<file path="config.mk">
export PLATFORM = ihp-sg13g2
export DESIGN_NAME = uba_dma_xfer
export DESIGN_NICKNAME = d
export VERILOG_FILES = /design/src/rtl/uba_dma_xfer.sv
export SDC_FILE = /design/constraint.sdc
export NUM_CORES = 1
export LEC_CHECK = 0
export BUFFER_PORTS_ARGS = -buffer_cell sg13g2_buf_2
export CAP_MARGIN = 20
export CELL_PAD_IN_SITES_DETAIL_PLACEMENT = 0
export CELL_PAD_IN_SITES_GLOBAL_PLACEMENT = 1
export CORE_AREA = 25 25 213 216
export DETAILED_ROUTE_END_ITERATION = 8
export DIE_AREA = 0 0 238 241
export GPL_ROUTABILITY_DRIVEN = 0
export PLACE_DENSITY_LB_ADDON = 0.25
export SYNTH_ARGS = -nofsm -noshare
export SYNTH_HDL_FRONTEND = slang
export SYNTH_SLANG_ARGS = --single-unit
export TNS_END_PERCENT = 5
</file>
<file path="constraint.sdc">
create_clock -name clk -period 3.15 [get_ports clk]
set_clock_uncertainty 0.05 [all_clocks]
set_input_delay 0.315 -clock clk [delete_from_list [all_inputs] [get_ports clk]]
set_output_delay 0.315 -clock clk [all_outputs]
set_load 0.01 [all_outputs]
</file>
<file path="src/rtl/uba_dma_xfer.sv">
// uba_dma_xfer: KS10-side DMA engine for the UBA (read, write, read-merge-write).
// Define UBA_DMA_RPW_LOCK_EN to drive busLOCKO across RPW read-merge-write.
module uba_dma_xfer #(
  parameter int TIMEOUT = 64
) (
  input  logic        clk,
  input  logic        rst,
  input  logic        devREQI,
  input  logic        devWRITE,
  input  logic        devBYTE,
  input  logic [35:0] devADDRI,
  input  logic [35:0] devDATAI,
  input  logic [3:0]  pageFLAGS,
  input  logic        pageFAIL,
  output logic        devACKO,
  output logic        devNXMO,
  output logic [35:0] devDATAO,
  output logic        busREQO,
  output logic        busWRO,
  output logic        busLOCKO,
  output logic [35:0] busADDRO,
  output logic [35:0] busDATAO,
  input  logic        busACKI,
  input  logic [35:0] busDATAI
);

  typedef enum logic [2:0] {
    S_IDLE,
    S_CHECK,
    S_RD,
    S_MERGE,
    S_WR,
    S_DONE,
    S_FAIL
  } state_t;

  localparam logic [7:0] TO_LAST = 8'(TIMEOUT - 1);
  localparam logic [35:0] E16_MASK = 36'o600000600000;

`ifdef UBA_DMA_RPW_LOCK_EN
  localparam bit LOCK_EN = 1'b1;
`else
  localparam bit LOCK_EN = 1'b0;
`endif

  state_t      r_state;
  state_t      w_next;
  logic        r_write;
  logic        r_byte;
  logic        r_rpw;
  logic        r_e16;
  logic        r_ftm;
  logic        r_pfail;
  logic        r_lock;
  logic [35:0] r_addr;
  logic [35:0] r_data;
  logic [35:0] r_word;
  logic [7:0]  r_cnt;

  logic        w_rd;
  logic        w_wr;
  logic        w_mrg;
  logic        w_tmo;
  logic        w_hsel;
  logic [17:0] w_src;
  logic [17:0] w_old;
  logic [17:0] w_new;
  logic [35:0] w_merged;
  logic        w_unused;

  assign w_rd  = (r_state == S_RD);
  assign w_wr  = (r_state == S_WR);
  assign w_mrg = (r_state == S_MERGE);
  assign w_tmo = (r_cnt == TO_LAST);

  // Address bit 34 (vector bit 1) picks the half; 0 selects LH.
  assign w_hsel = r_addr[1];

  always_comb begin
    w_src = w_hsel ? r_data[17:0] : r_data[35:18];
    w_old = w_hsel ? r_word[17:0] : r_word[35:18];
    w_new = w_old;
    if (r_byte) begin
      if (r_addr[0]) begin
        w_new[15:8] = w_src[7:0];
      end else begin
        w_new[7:0] = w_src[7:0];
      end
    end else begin
      w_new = w_src;
    end
    if (r_e16) begin
      w_new[17:16] = 2'b00;
    end
    w_merged = w_hsel ? {r_word[35:18], w_new}
                      : {w_new, r_word[17:0]};
  end

  always_comb begin
    w_next = r_state;
    unique case (r_state)
      S_IDLE: begin
        if (devREQI) begin
          w_next = S_CHECK;
        end
      end
      S_CHECK: begin
        if (r_pfail) begin
          w_next = S_FAIL;
        end else if (r_write && r_ftm) begin
          w_next = S_WR;
        end else begin
          w_next = S_RD;
        end
      end
      S_RD: begin
        if (busACKI) begin
          w_next = r_write ? S_MERGE : S_DONE;
        end else if (w_tmo) begin
          w_next = S_FAIL;
        end
      end
      S_MERGE: begin
        w_next = S_WR;
      end
      S_WR: begin
        if (busACKI) begin
          w_next = S_DONE;
        end else if (w_tmo) begin
          w_next = S_FAIL;
        end
      end
      S_DONE: begin
        w_next = S_IDLE;
      end
      S_FAIL: begin
        w_next = S_IDLE;
      end
      default: begin
        w_next = S_IDLE;
      end
    endcase
  end

  always_ff @(posedge clk) begin
    if (rst) begin
      r_state <= S_IDLE;
      r_write <= 1'b0;
      r_byte  <= 1'b0;
      r_rpw   <= 1'b0;
      r_e16   <= 1'b0;
      r_ftm   <= 1'b0;
      r_pfail <= 1'b0;
      r_lock  <= 1'b0;
      r_addr  <= '0;
      r_data  <= '0;
      r_word  <= '0;
      r_cnt   <= '0;
    end else begin
      r_state <= w_next;
      if (r_state == S_IDLE) begin
        r_lock <= 1'b0;
        if (devREQI) begin
          r_write <= devWRITE;
          r_byte  <= devBYTE;
          r_addr  <= devADDRI;
          r_data  <= devDATAI;
          r_rpw   <= pageFLAGS[0];
          r_e16   <= pageFLAGS[1];
          r_ftm   <= pageFLAGS[2];
          r_pfail <= pageFAIL;
        end
      end
      if (r_state == S_CHECK) begin
        if (r_write && r_ftm) begin
          r_word <= r_data;
        end
        r_lock <= LOCK_EN && r_write && !r_ftm
                  && r_rpw && !r_pfail;
      end
      if (w_rd && busACKI) begin
        r_word <= busDATAI;
      end
      if (w_mrg) begin
        r_word <= w_merged;
      end
      // Counts unanswered request cycles; idle states hold it at 0.
      if ((w_rd || w_wr) && !busACKI) begin
        r_cnt <= r_cnt + 8'd1;
      end else begin
        r_cnt <= 8'd0;
      end
    end
  end

  assign devACKO  = (r_state == S_DONE);
  assign devNXMO  = (r_state == S_FAIL);
  assign devDATAO = (devACKO && !r_write)
                  ? (r_e16 ? (r_word & ~E16_MASK) : r_word)
                  : '0;
  assign busREQO  = w_rd | w_wr;
  assign busWRO   = w_wr;
  assign busADDRO = {r_addr[35:2], 2'b00};
  assign busDATAO = w_wr ? r_word : '0;

`ifdef UBA_DMA_RPW_LOCK_EN
  assign busLOCKO = r_lock & (w_rd | w_mrg | w_wr);
  assign w_unused = pageFLAGS[3];
`else
  assign busLOCKO = 1'b0;
  assign w_unused = ^{pageFLAGS[3], r_lock, r_rpw};
`endif

endmodule
</file>
==> key figures, run 1 <==
Pwr
  • Worst vdd ir: 7.21 mV
  • Clock share of power: 0.433
  • Leak pwr: 1.24 uW
  • Sequential share of power: 0.476
  • Power Internal: 3960 uW
  • Switching Power: 936 uW
  • Net Sw Frac: 0.191
  • Power Total: 4900 uW
  • PD cells: 292 nW/um2
  • Combinational share of power: 0.091

Setup path
  • Crit. End Element: output port
  • Kind of critical path: reg -> out
  • R2r setup slk: 1.25 ns
  • Crit Path Max Fanout: 8
  • CP required: 2.78 ns
  • Critical path launch point type: flop
  • CP arrival: 1.89 ns

Global routing
  • Largest net degree at the start of global routing: 17
  • Initial antenna violation count: 0
  • Vias in the first global route: 7025
  • First-pass GRT wire length: 51.9 mm
  • Total GRT Usage: 0.0808
  • GRT overflow: 0

Drt
  • Metal4 routed WL: 451 um
  • Iteration-0 DRC Markers: 309
  • Pre-antenna DRT Iters: 4
  • DR DRC count: 0
  • Metal3 WL post-DR: 16.3 mm
  • Detailed Route WL: 35.5 mm
  • Final ANT Viol Nets: 0
  • Vias: 6587
  • Routed len/inst: 29.2 um
  • Vias/cell: 5.42
  • Metal2 WL: 18.8 mm

Yosys
  • Synth cell count leaders: 180 x nand2_1, 124 x dfrbpq_1, 97 x a21oi_1
  • Synth Area per Inst: 15.2 um2
  • Post-synthesis sequential area ratio: 0.472
  • Area share of the largest cell type after synthesis: 0.472
  • Count of warnings emitted by yosys: 1
  • Distinct cell type count after synthesis: 38
  • Cells after synthesis: 845
  • Mapped cell area: 12900 um2
  • Ys flop type: dfrbpq_1
  • Cell taking the most area after synthesis: dfrbpq_1
  • Cell with the most instances after synthesis: nand2_1
  • Main area contributors after synthesis: dfrbpq_1 47%, nand2_1 10%, a21oi_1 6.8%, and2_1 4.1%, buf_1 3.8%
  • Flop and latch count out of synthesis: 124

Final layout
  • Fraction of layout cells with a size suffix above 1: 0.243
  • Fin cells: 1216
  • # diodes: 0
  • Fill cell count: 2171
  • Final nets: 1333
  • P&R area growth vs syn: 30.6%
  • Fin area: 16800 um2

STA
  • Max frequency: 443 MHz
  • Slew Limit Headroom: 0.769
  • Max-fanout violation count: 1
  • Final setup violation count: 0
  • Slew @ Worst Pin: 0.578 ns
  • Total Neg Setup Slack: 0 ns
  • Final Hold Vio Count: 0
  • Period utilization: 0.717
  • Fin crit period: 2.26 ns
  • RSZ-0062 raised after global routing: false
  • Slew Viols, Final: 0
  • Min Hold Slack: 0.0670 ns

Place
  • DP HPWL: 28.9 mm
  • Area post-placement: 15300 um2
  • Port Buffers: 226
  • Placed Cells incl. Taps: 1163

Clock tree
  • Clock latency on the worst-skew pair: 0.37 ns
  • CTS Sinks: 124
  • Total CTS buffers: 49
  • Worst-case clock buffer depth: 3
  • CTS tree: done
  • Root Driver: buf_8
  • Post-CTS Setup Inserts: 0
  • H-tree levels: 5
  • Cts hold-fix bufs: 0
  • Cts repair resizes: 0
  • Worst-path clk slew: 0.03 ns

Die
  • Die extent in y: 241 um
  • Starting density of the core: 0.364
  • I/O Pins: 232
  • Core Rows: 50
  • Die W: 238 um
  • Tap cell count: 0
  • Total core area: 35400 um2
  • Full die area: 57400 um2

Job
  • Maxcap violations: 0

Status
  • Failing checks: fanout limit
  • Status: complete, but fails checks

Min path
  • Hold Crit Class: in -> reg
path summary, 6_finish.rpt:
path | startpoint | end | cells after the start
hold reg to reg | r_word[4] | r_word[4] | 2
setup / recovery | r_state[1] | busDATAO[34] | 7
setup reg to reg | r_state[0] | r_word[7] | 5
hold / removal | devADDRI[4] | r_addr[4] | 3
area by class of cell:
type                            count  area, um2  area share
Sequential cell                   124       6070       0.361
Inverter                           22        122     0.00723
Multi-Input combinational cell    589       5570       0.331
Clock buffer                       49       1500      0.0895
Clock inverter                      4       21.8     0.00130
Timing Repair Buffer              301       2600       0.154
Tie cell                          127        922      0.0548
power by group through the flow:
stage	Sequential, uW	Combinational, uW	Clock, uW
6_report	2330	447	2120
5_1_grt	2340	506	2230
4_1_cts	2340	450	2150
3_5_place_dp	2350	447	0
3_3_place_gp	2350	444	0
2_1_floorplan	2320	334	0
kinds of logic (layout without fill, tap and decap cells):
family / Yosys count / count (layout) / synth area share
AOI/OAI and AO/OA: 198 / 198 / 0.163
buffers and inverters: 130 / 376 / 0.0942
muxes: 20 / 20 / 0.0282
xor gates and xnor gates: 7 / 7 / 0.00789
other: 2 / 127 / 0.00113
DFF: 124 / 124 / 0.472
and+or+nand+nor: 364 / 364 / 0.234
layout by cell type, fill, tap and decap left out, types with 24 or more instances in the layout:
master / n
buf_2: 227
dfrbpq_1: 124
a21oi_1: 97
nor3_1: 37
nand2_1: 180
buf_8: 33
tiehi: 124
nor2_1: 24
and2_1: 58
a22oi_1: 29
buf_1: 74
inv_1: 25
a221oi_1: 27
state kept, by name, summed over array words and instances, names as in the netlist:
name	cells
r_byte	1
r_cnt	8
r_ftm	1
r_word	36
r_addr	36
r_write	1
r_e16	1
r_data	36
r_pfail	1
r_state	3
per-layer routing:
metal,track usage,part of all wire,up-vias
Metal1,-,-,3533
Metal2,0.196,0.53,2978
Metal3,0.134,0.46,72
Metal4,0,0.013,4
Metal5,0,0.00034,-
worst max-delay path, cell delays in order, from the launching register on:
cell      delay, ns
dfrbpq_1       0.20
buf_1          0.15
inv_2          0.08
nand2_1        0.17
nor2_1         0.40
buf_1          0.28
and2_1         0.14
buf_2          0.09
through the flow:
| step | setup slack [ns] | util |
|---|---|---|
| floorplan | 1.92 | - |
| global placement | 1.26 | 0.432 |
| detailed placement | 1.26 | 0.432 |
| CTS | 0.847 | 0.475 |
| global route | 0.703 | 0.475 |
| finish | 0.893 | 0.475 |
No activity file was read; power rests on OpenSTA's default activity.
==> inputs of run 2 (changes only) <==
Clock period 3.15 ns to 1.85 ns, I/O delays scaled along.
==> key figures, run 2 (same netlist as run 1, synthesis figures left out) <==
Global routing
  • Initial antenna violation count: 0
  • Total GRT Usage: 0.0834
  • First-pass GRT wire length: 53.8 mm
  • Largest net degree at the start of global routing: 17
  • Vias in the first global route: 7347
  • GRT overflow: 0

Place
  • DP HPWL: 29.3 mm
  • Placed Cells incl. Taps: 1177
  • Port Buffers: 226
  • Area post-placement: 15400 um2

Final layout
  • Top flop regs: r_addr (36), r_data (36), r_word (36)
  • Most common cell after layout, fill and taps aside: buf_2
  • Fill cell count: 2089
  • Fraction of layout cells with a size suffix above 1: 0.234
  • Final nets: 1425
  • FF/Latch Area: 6080 um2
  • Fin cells: 1308
  • Multi-input gate area: 5590 um2
  • # diodes: 0
  • P&R area growth vs syn: 41.6%
  • Fin area: 18200 um2
  • Most frequent cells in the layout: 229 x buf_2, 178 x nand2_1, 124 x tiehi

Pwr
  • Worst vdd ir: 12.8 mV
  • PD cells: 465 nW/um2
  • Power Total: 8480 uW
  • Leak pwr: 1.19 uW

Status
  • Status: complete, but fails checks
  • Failing checks: fanout limit

Clock tree
  • H-tree levels: 5
  • Total CTS buffers: 49
  • Root Driver: buf_8
  • Worst-path clk slew: 0.03 ns
  • CTS tree: done
  • Worst-case clock buffer depth: 3
  • CTS Sinks: 124
  • Clock latency on the worst-skew pair: 0.38 ns

Setup path
  • Crit Path Max Fanout: 8
  • Kind of critical path: reg -> out
  • CP required: 1.62 ns
  • CP arrival: 1.49 ns
  • CP max stage delay: 0.24 ns
  • Worst path cell trace: inv_2 -> nand2_2 -> nor2_2 -> buf_1 -> buf_1 -> and2_1 -> buf_2
  • Critical path launch point type: flop
  • Crit. End Element: output port
  • Worst Path Buf+Inv: 4
  • CP delay by family, top: simple AND/OR/NAND/NOR gates
  • Most frequent CP cell: buf_1
  • CP max stage cell: dfrbpq_1

Die
  • Tap cell count: 0
  • Full die area: 57400 um2
  • Core Rows: 50
  • Die extent in y: 241 um
  • Starting density of the core: 0.364
  • I/O Pins: 232
  • Die W: 238 um
  • Total core area: 35400 um2

STA
  • Fin crit period: 1.72 ns
  • Final Hold Vio Count: 0
  • Slew Viols, Final: 0
  • Final setup violation count: 0
  • Slew Limit Headroom: 0.812
  • Max frequency: 581 MHz
  • RSZ-0062 raised after global routing: false
  • Total Neg Setup Slack: 0 ns
  • Slew @ Worst Pin: 0.471 ns
  • Period utilization: 0.930
  • Max-fanout violation count: 1

Min path
  • Hold Crit Class: in -> reg

Drt
  • Pre-antenna DRT Iters: 4
  • Metal3 WL post-DR: 16.5 mm
  • Iteration-0 DRC Markers: 340
  • Final ANT Viol Nets: 0
  • Detailed Route WL: 36.6 mm
  • Metal2 WL: 19.8 mm
  • DR DRC count: 0
  • Vias/cell: 5.28
  • Routed len/inst: 28.0 um
  • Metal4 routed WL: 277 um
  • Vias: 6907

Job
  • Maxcap violations: 0
==> run 2: cell types whose count changed in the layout (fill, tap and decap cells not counted) <==
cell / delta
nand2_2: +2
buf_2: +2
buf_1: +9
nand2_1: -2
nor2_1: -1
nor2b_2: +1
nor2b_1: -1
dfrbpq_2: +1
dfrbpq_1: -1
nor2_2: +1
dlygate4sd3_1: +77
buf_4: +4
==> run 2: layout make-up <==
cell class,instances,share of cell area
Inverter,22,0.00667
Tie cell,127,0.0506
Multi-Input combinational cell,589,0.306
Clock inverter,4,0.00119
Timing Repair Buffer,393,0.219
Sequential cell,124,0.333
Clock buffer,49,0.0825
==> run 2: path summary, 6_finish.rpt <==
check / from / endpoint / slack [ns] / cells after the start
setup / recovery: r_state[1] / busDATAO[0] / 0.13 / 7
setup reg to reg: r_state[1] / r_word[30] / 0.26 / 7
hold reg to reg: r_addr[21] / r_addr[21] / 0.24 / 2
hold / removal: busDATAI[25] / r_word[25] / 0.03 / 3
==> run 2: through the flow <==
step / utilization / setup WS [ns] / hold slack, ns
2_1_floorplan: - / 0.717 / 0.220
6_report: 0.515 / 0.130 / 0.0328
3_5_place_dp: 0.435 / 0.248 / 0.237
5_1_grt: 0.515 / 0.00966 / 0.00675
3_3_place_gp: 0.435 / 0.282 / 0.230
4_1_cts: 0.514 / 0.000115 / 0.00857
==> run 2: tightest hold or removal path, cell delays in order <==
cell and delay, ns:
buf_2 0.05, a221oi_1 0.07, a221oi_1 0.08
==> run 2: where the power goes <==
group          internal (uW)  total (uW)  switching (uW)
combinational            406         880             473
sequential              3880        3980             101
clock                   2570        3620            1060
==> run 2: timing repair <==
action,4_1_cts,5_1_grt
endpoints found under the hold margin,77,0
setup buffers,0,1
gates resized for setup,4,5
endpoints found under the setup margin,38,39
pin swaps,0,1
hold buffers,77,0
==> run 2: layer usage <==
| metal | vias up | part of all wire | global-route usage |
|---|---|---|---|
| Metal5 | - | 0 | 0 |
| Metal4 | 0 | 0.0076 | 0 |
| Metal3 | 76 | 0.45 | 0.135 |
| Metal2 | 3120 | 0.54 | 0.207 |
| Metal1 | 3711 | - | - |
==> inputs of run 3 (changes only) <==
Settings changed: BUFFER_PORTS_ARGS -buffer_cell sg13g2_buf_2 to not set, DONT_BUFFER_PORTS set to 1, GPL_TIMING_DRIVEN set to 0.
==> key figures, run 3 (same netlist as run 1, synthesis figures left out) <==
STA
  • Fin crit period: 1.73 ns
  • Max-fanout violation count: 1
  • Final setup violation count: 0
  • Total Neg Setup Slack: 0 ns
  • RSZ-0062 raised after global routing: true
  • Min Hold Slack: 0.0276 ns
  • Slew @ Worst Pin: 0.387 ns
  • Max frequency: 577 MHz
  • Slew Limit Headroom: 0.846
  • Slew Viols, Final: 0
  • Period utilization: 0.937
  • Final Hold Vio Count: 0

Place
  • Port Buffers: 0
  • Placed Cells incl. Taps: 1027
  • DP HPWL: 30.6 mm

Setup path
  • Crit Path Max Fanout: 8
  • CP required: 1.62 ns
  • Critical path launch point type: flop
  • R2r setup slk: 0.15 ns
  • Kind of critical path: reg -> out
  • CP arrival: 1.50 ns
  • Crit. End Element: output port

Final layout
  • Most frequent cells in the layout: 178 x nand2_1, 124 x tiehi, 123 x dfrbpq_1
  • Fin cells: 1188
  • P&R area growth vs syn: 36.7%
  • Fraction of layout cells with a size suffix above 1: 0.115
  • Fill cell count: 2098
  • Final nets: 1305
  • # diodes: 0
  • Top flop regs: r_addr (36), r_data (36), r_word (36)
  • Multi-input gate area: 5610 um2
  • FF/Latch Area: 6080 um2
  • Most common cell after layout, fill and taps aside: nand2_1

Die
  • Tap cell count: 0
  • Total core area: 35400 um2
  • Core Rows: 50
  • Starting density of the core: 0.364
  • Full die area: 57400 um2
  • I/O Pins: 232
  • Die W: 238 um
  • Die extent in y: 241 um

Job
  • Maxcap violations: 0

Global routing
  • Initial antenna violation count: 0
  • First-pass GRT wire length: 55.9 mm
  • Metal2 Use GR: 0.216
  • Total GRT Usage: 0.0883
  • GR Layer Usage Metal3: 0.142
  • Largest net degree at the start of global routing: 17
  • Grt peak-use layer: Metal2
  • GRT overflow: 0
  • Vias in the first global route: 7133
  • Global routing usage on Metal4: 0.00302

Clock tree
  • H-tree levels: 5
  • CTS tree: done
  • Root Driver: buf_8
  • Total CTS buffers: 49
  • Worst-case clock buffer depth: 3
  • Worst-path clk slew: 0.02 ns
  • Clock latency on the worst-skew pair: 0.38 ns
  • CTS Sinks: 124

Status
  • Failing checks: fanout limit
  • Status: complete, but fails checks

Pwr
  • Leak pwr: 1.22 uW
  • Worst vdd ir: 7.17 mV
  • Power Total: 8560 uW
  • PD cells: 486 nW/um2

Drt
  • Iteration-0 DRC Markers: 354
  • Final ANT Viol Nets: 0
  • Pre-antenna DRT Iters: 4
  • Routed len/inst: 32.3 um
  • Detailed Route WL: 38.4 mm
  • DR DRC count: 0
  • Vias: 6810
  • Vias/cell: 5.73

Min path
  • Hold Crit Class: in -> reg
==> run 3: changes by cell type in the layout (fill, tap and decap cells not counted), sizes merged <==
cell	before	now
dlygate4sd3	77	102
buf	365	220
==> run 3: routing by layer <==
metal | part of all wire | vias to the layer above | routed length (um)
Metal1 | - | 3483 | -
Metal3 | 0.45 | 176 | 17300
Metal4 | 0.038 | 2 | 1440
Metal5 | 0.000078 | - | 3
Metal2 | 0.51 | 3149 | 19700
==> run 3: repair_timing <==
action                                 in CTS  in global routing
resized for setup                          28                 13
pin swaps                                   1                  1
endpoints found under the hold margin     103                  1
hold buffers                              101                  1
setup buffers                               1                  5
setup endpoints to repair                  93                 98
==> run 3: worst paths after layout <==
path,cells after the start,endpoint,startpoint
max,7,devDATAO[18],r_state[1]
min,3,r_word[3],busDATAI[3]
max reg2reg,11,r_data[8],r_state[1]
min reg2reg,2,r_addr[4],r_addr[4]
==> run 3: power by group <==
| part | switching (uW) | total, uW | internal [uW] |
|---|---|---|---|
| Combinational | 510 | 959 | 449 |
| Clock | 1060 | 3630 | 2570 |
| Sequential | 96.0 | 3970 | 3880 |
==> run 3: cell type report <==
cell class / count / share of cell area
timing repair buffer: 165 / 0.127
inverter: 22 / 0.00712
tie: 127 / 0.0524
sequential: 124 / 0.345
clock buffer: 49 / 0.0855
multi-input combinational: 589 / 0.319
clock inverter: 4 / 0.00124
buffer: 108 / 0.0629
==> run 3: worst max-delay path, cell delays in order, from the launching register on <==
cell      delay, ns
dfrbpq_1       0.19
buf_8          0.08
buf_2          0.12
nor2b_2        0.10
nand2_2        0.11
buf_1          0.13
buf_1          0.15
nor3_1         0.25
==> run 3: stage by stage <==
step	util	cell area, um2	worst slack [ns]
floorplan	-	13800	0.717
global placement	0.389	13800	0.435
detailed placement	0.401	14200	-0.137
CTS	0.494	17500	-0.0233
global route	0.497	17600	-0.00576
finish	0.497	17600	0.116
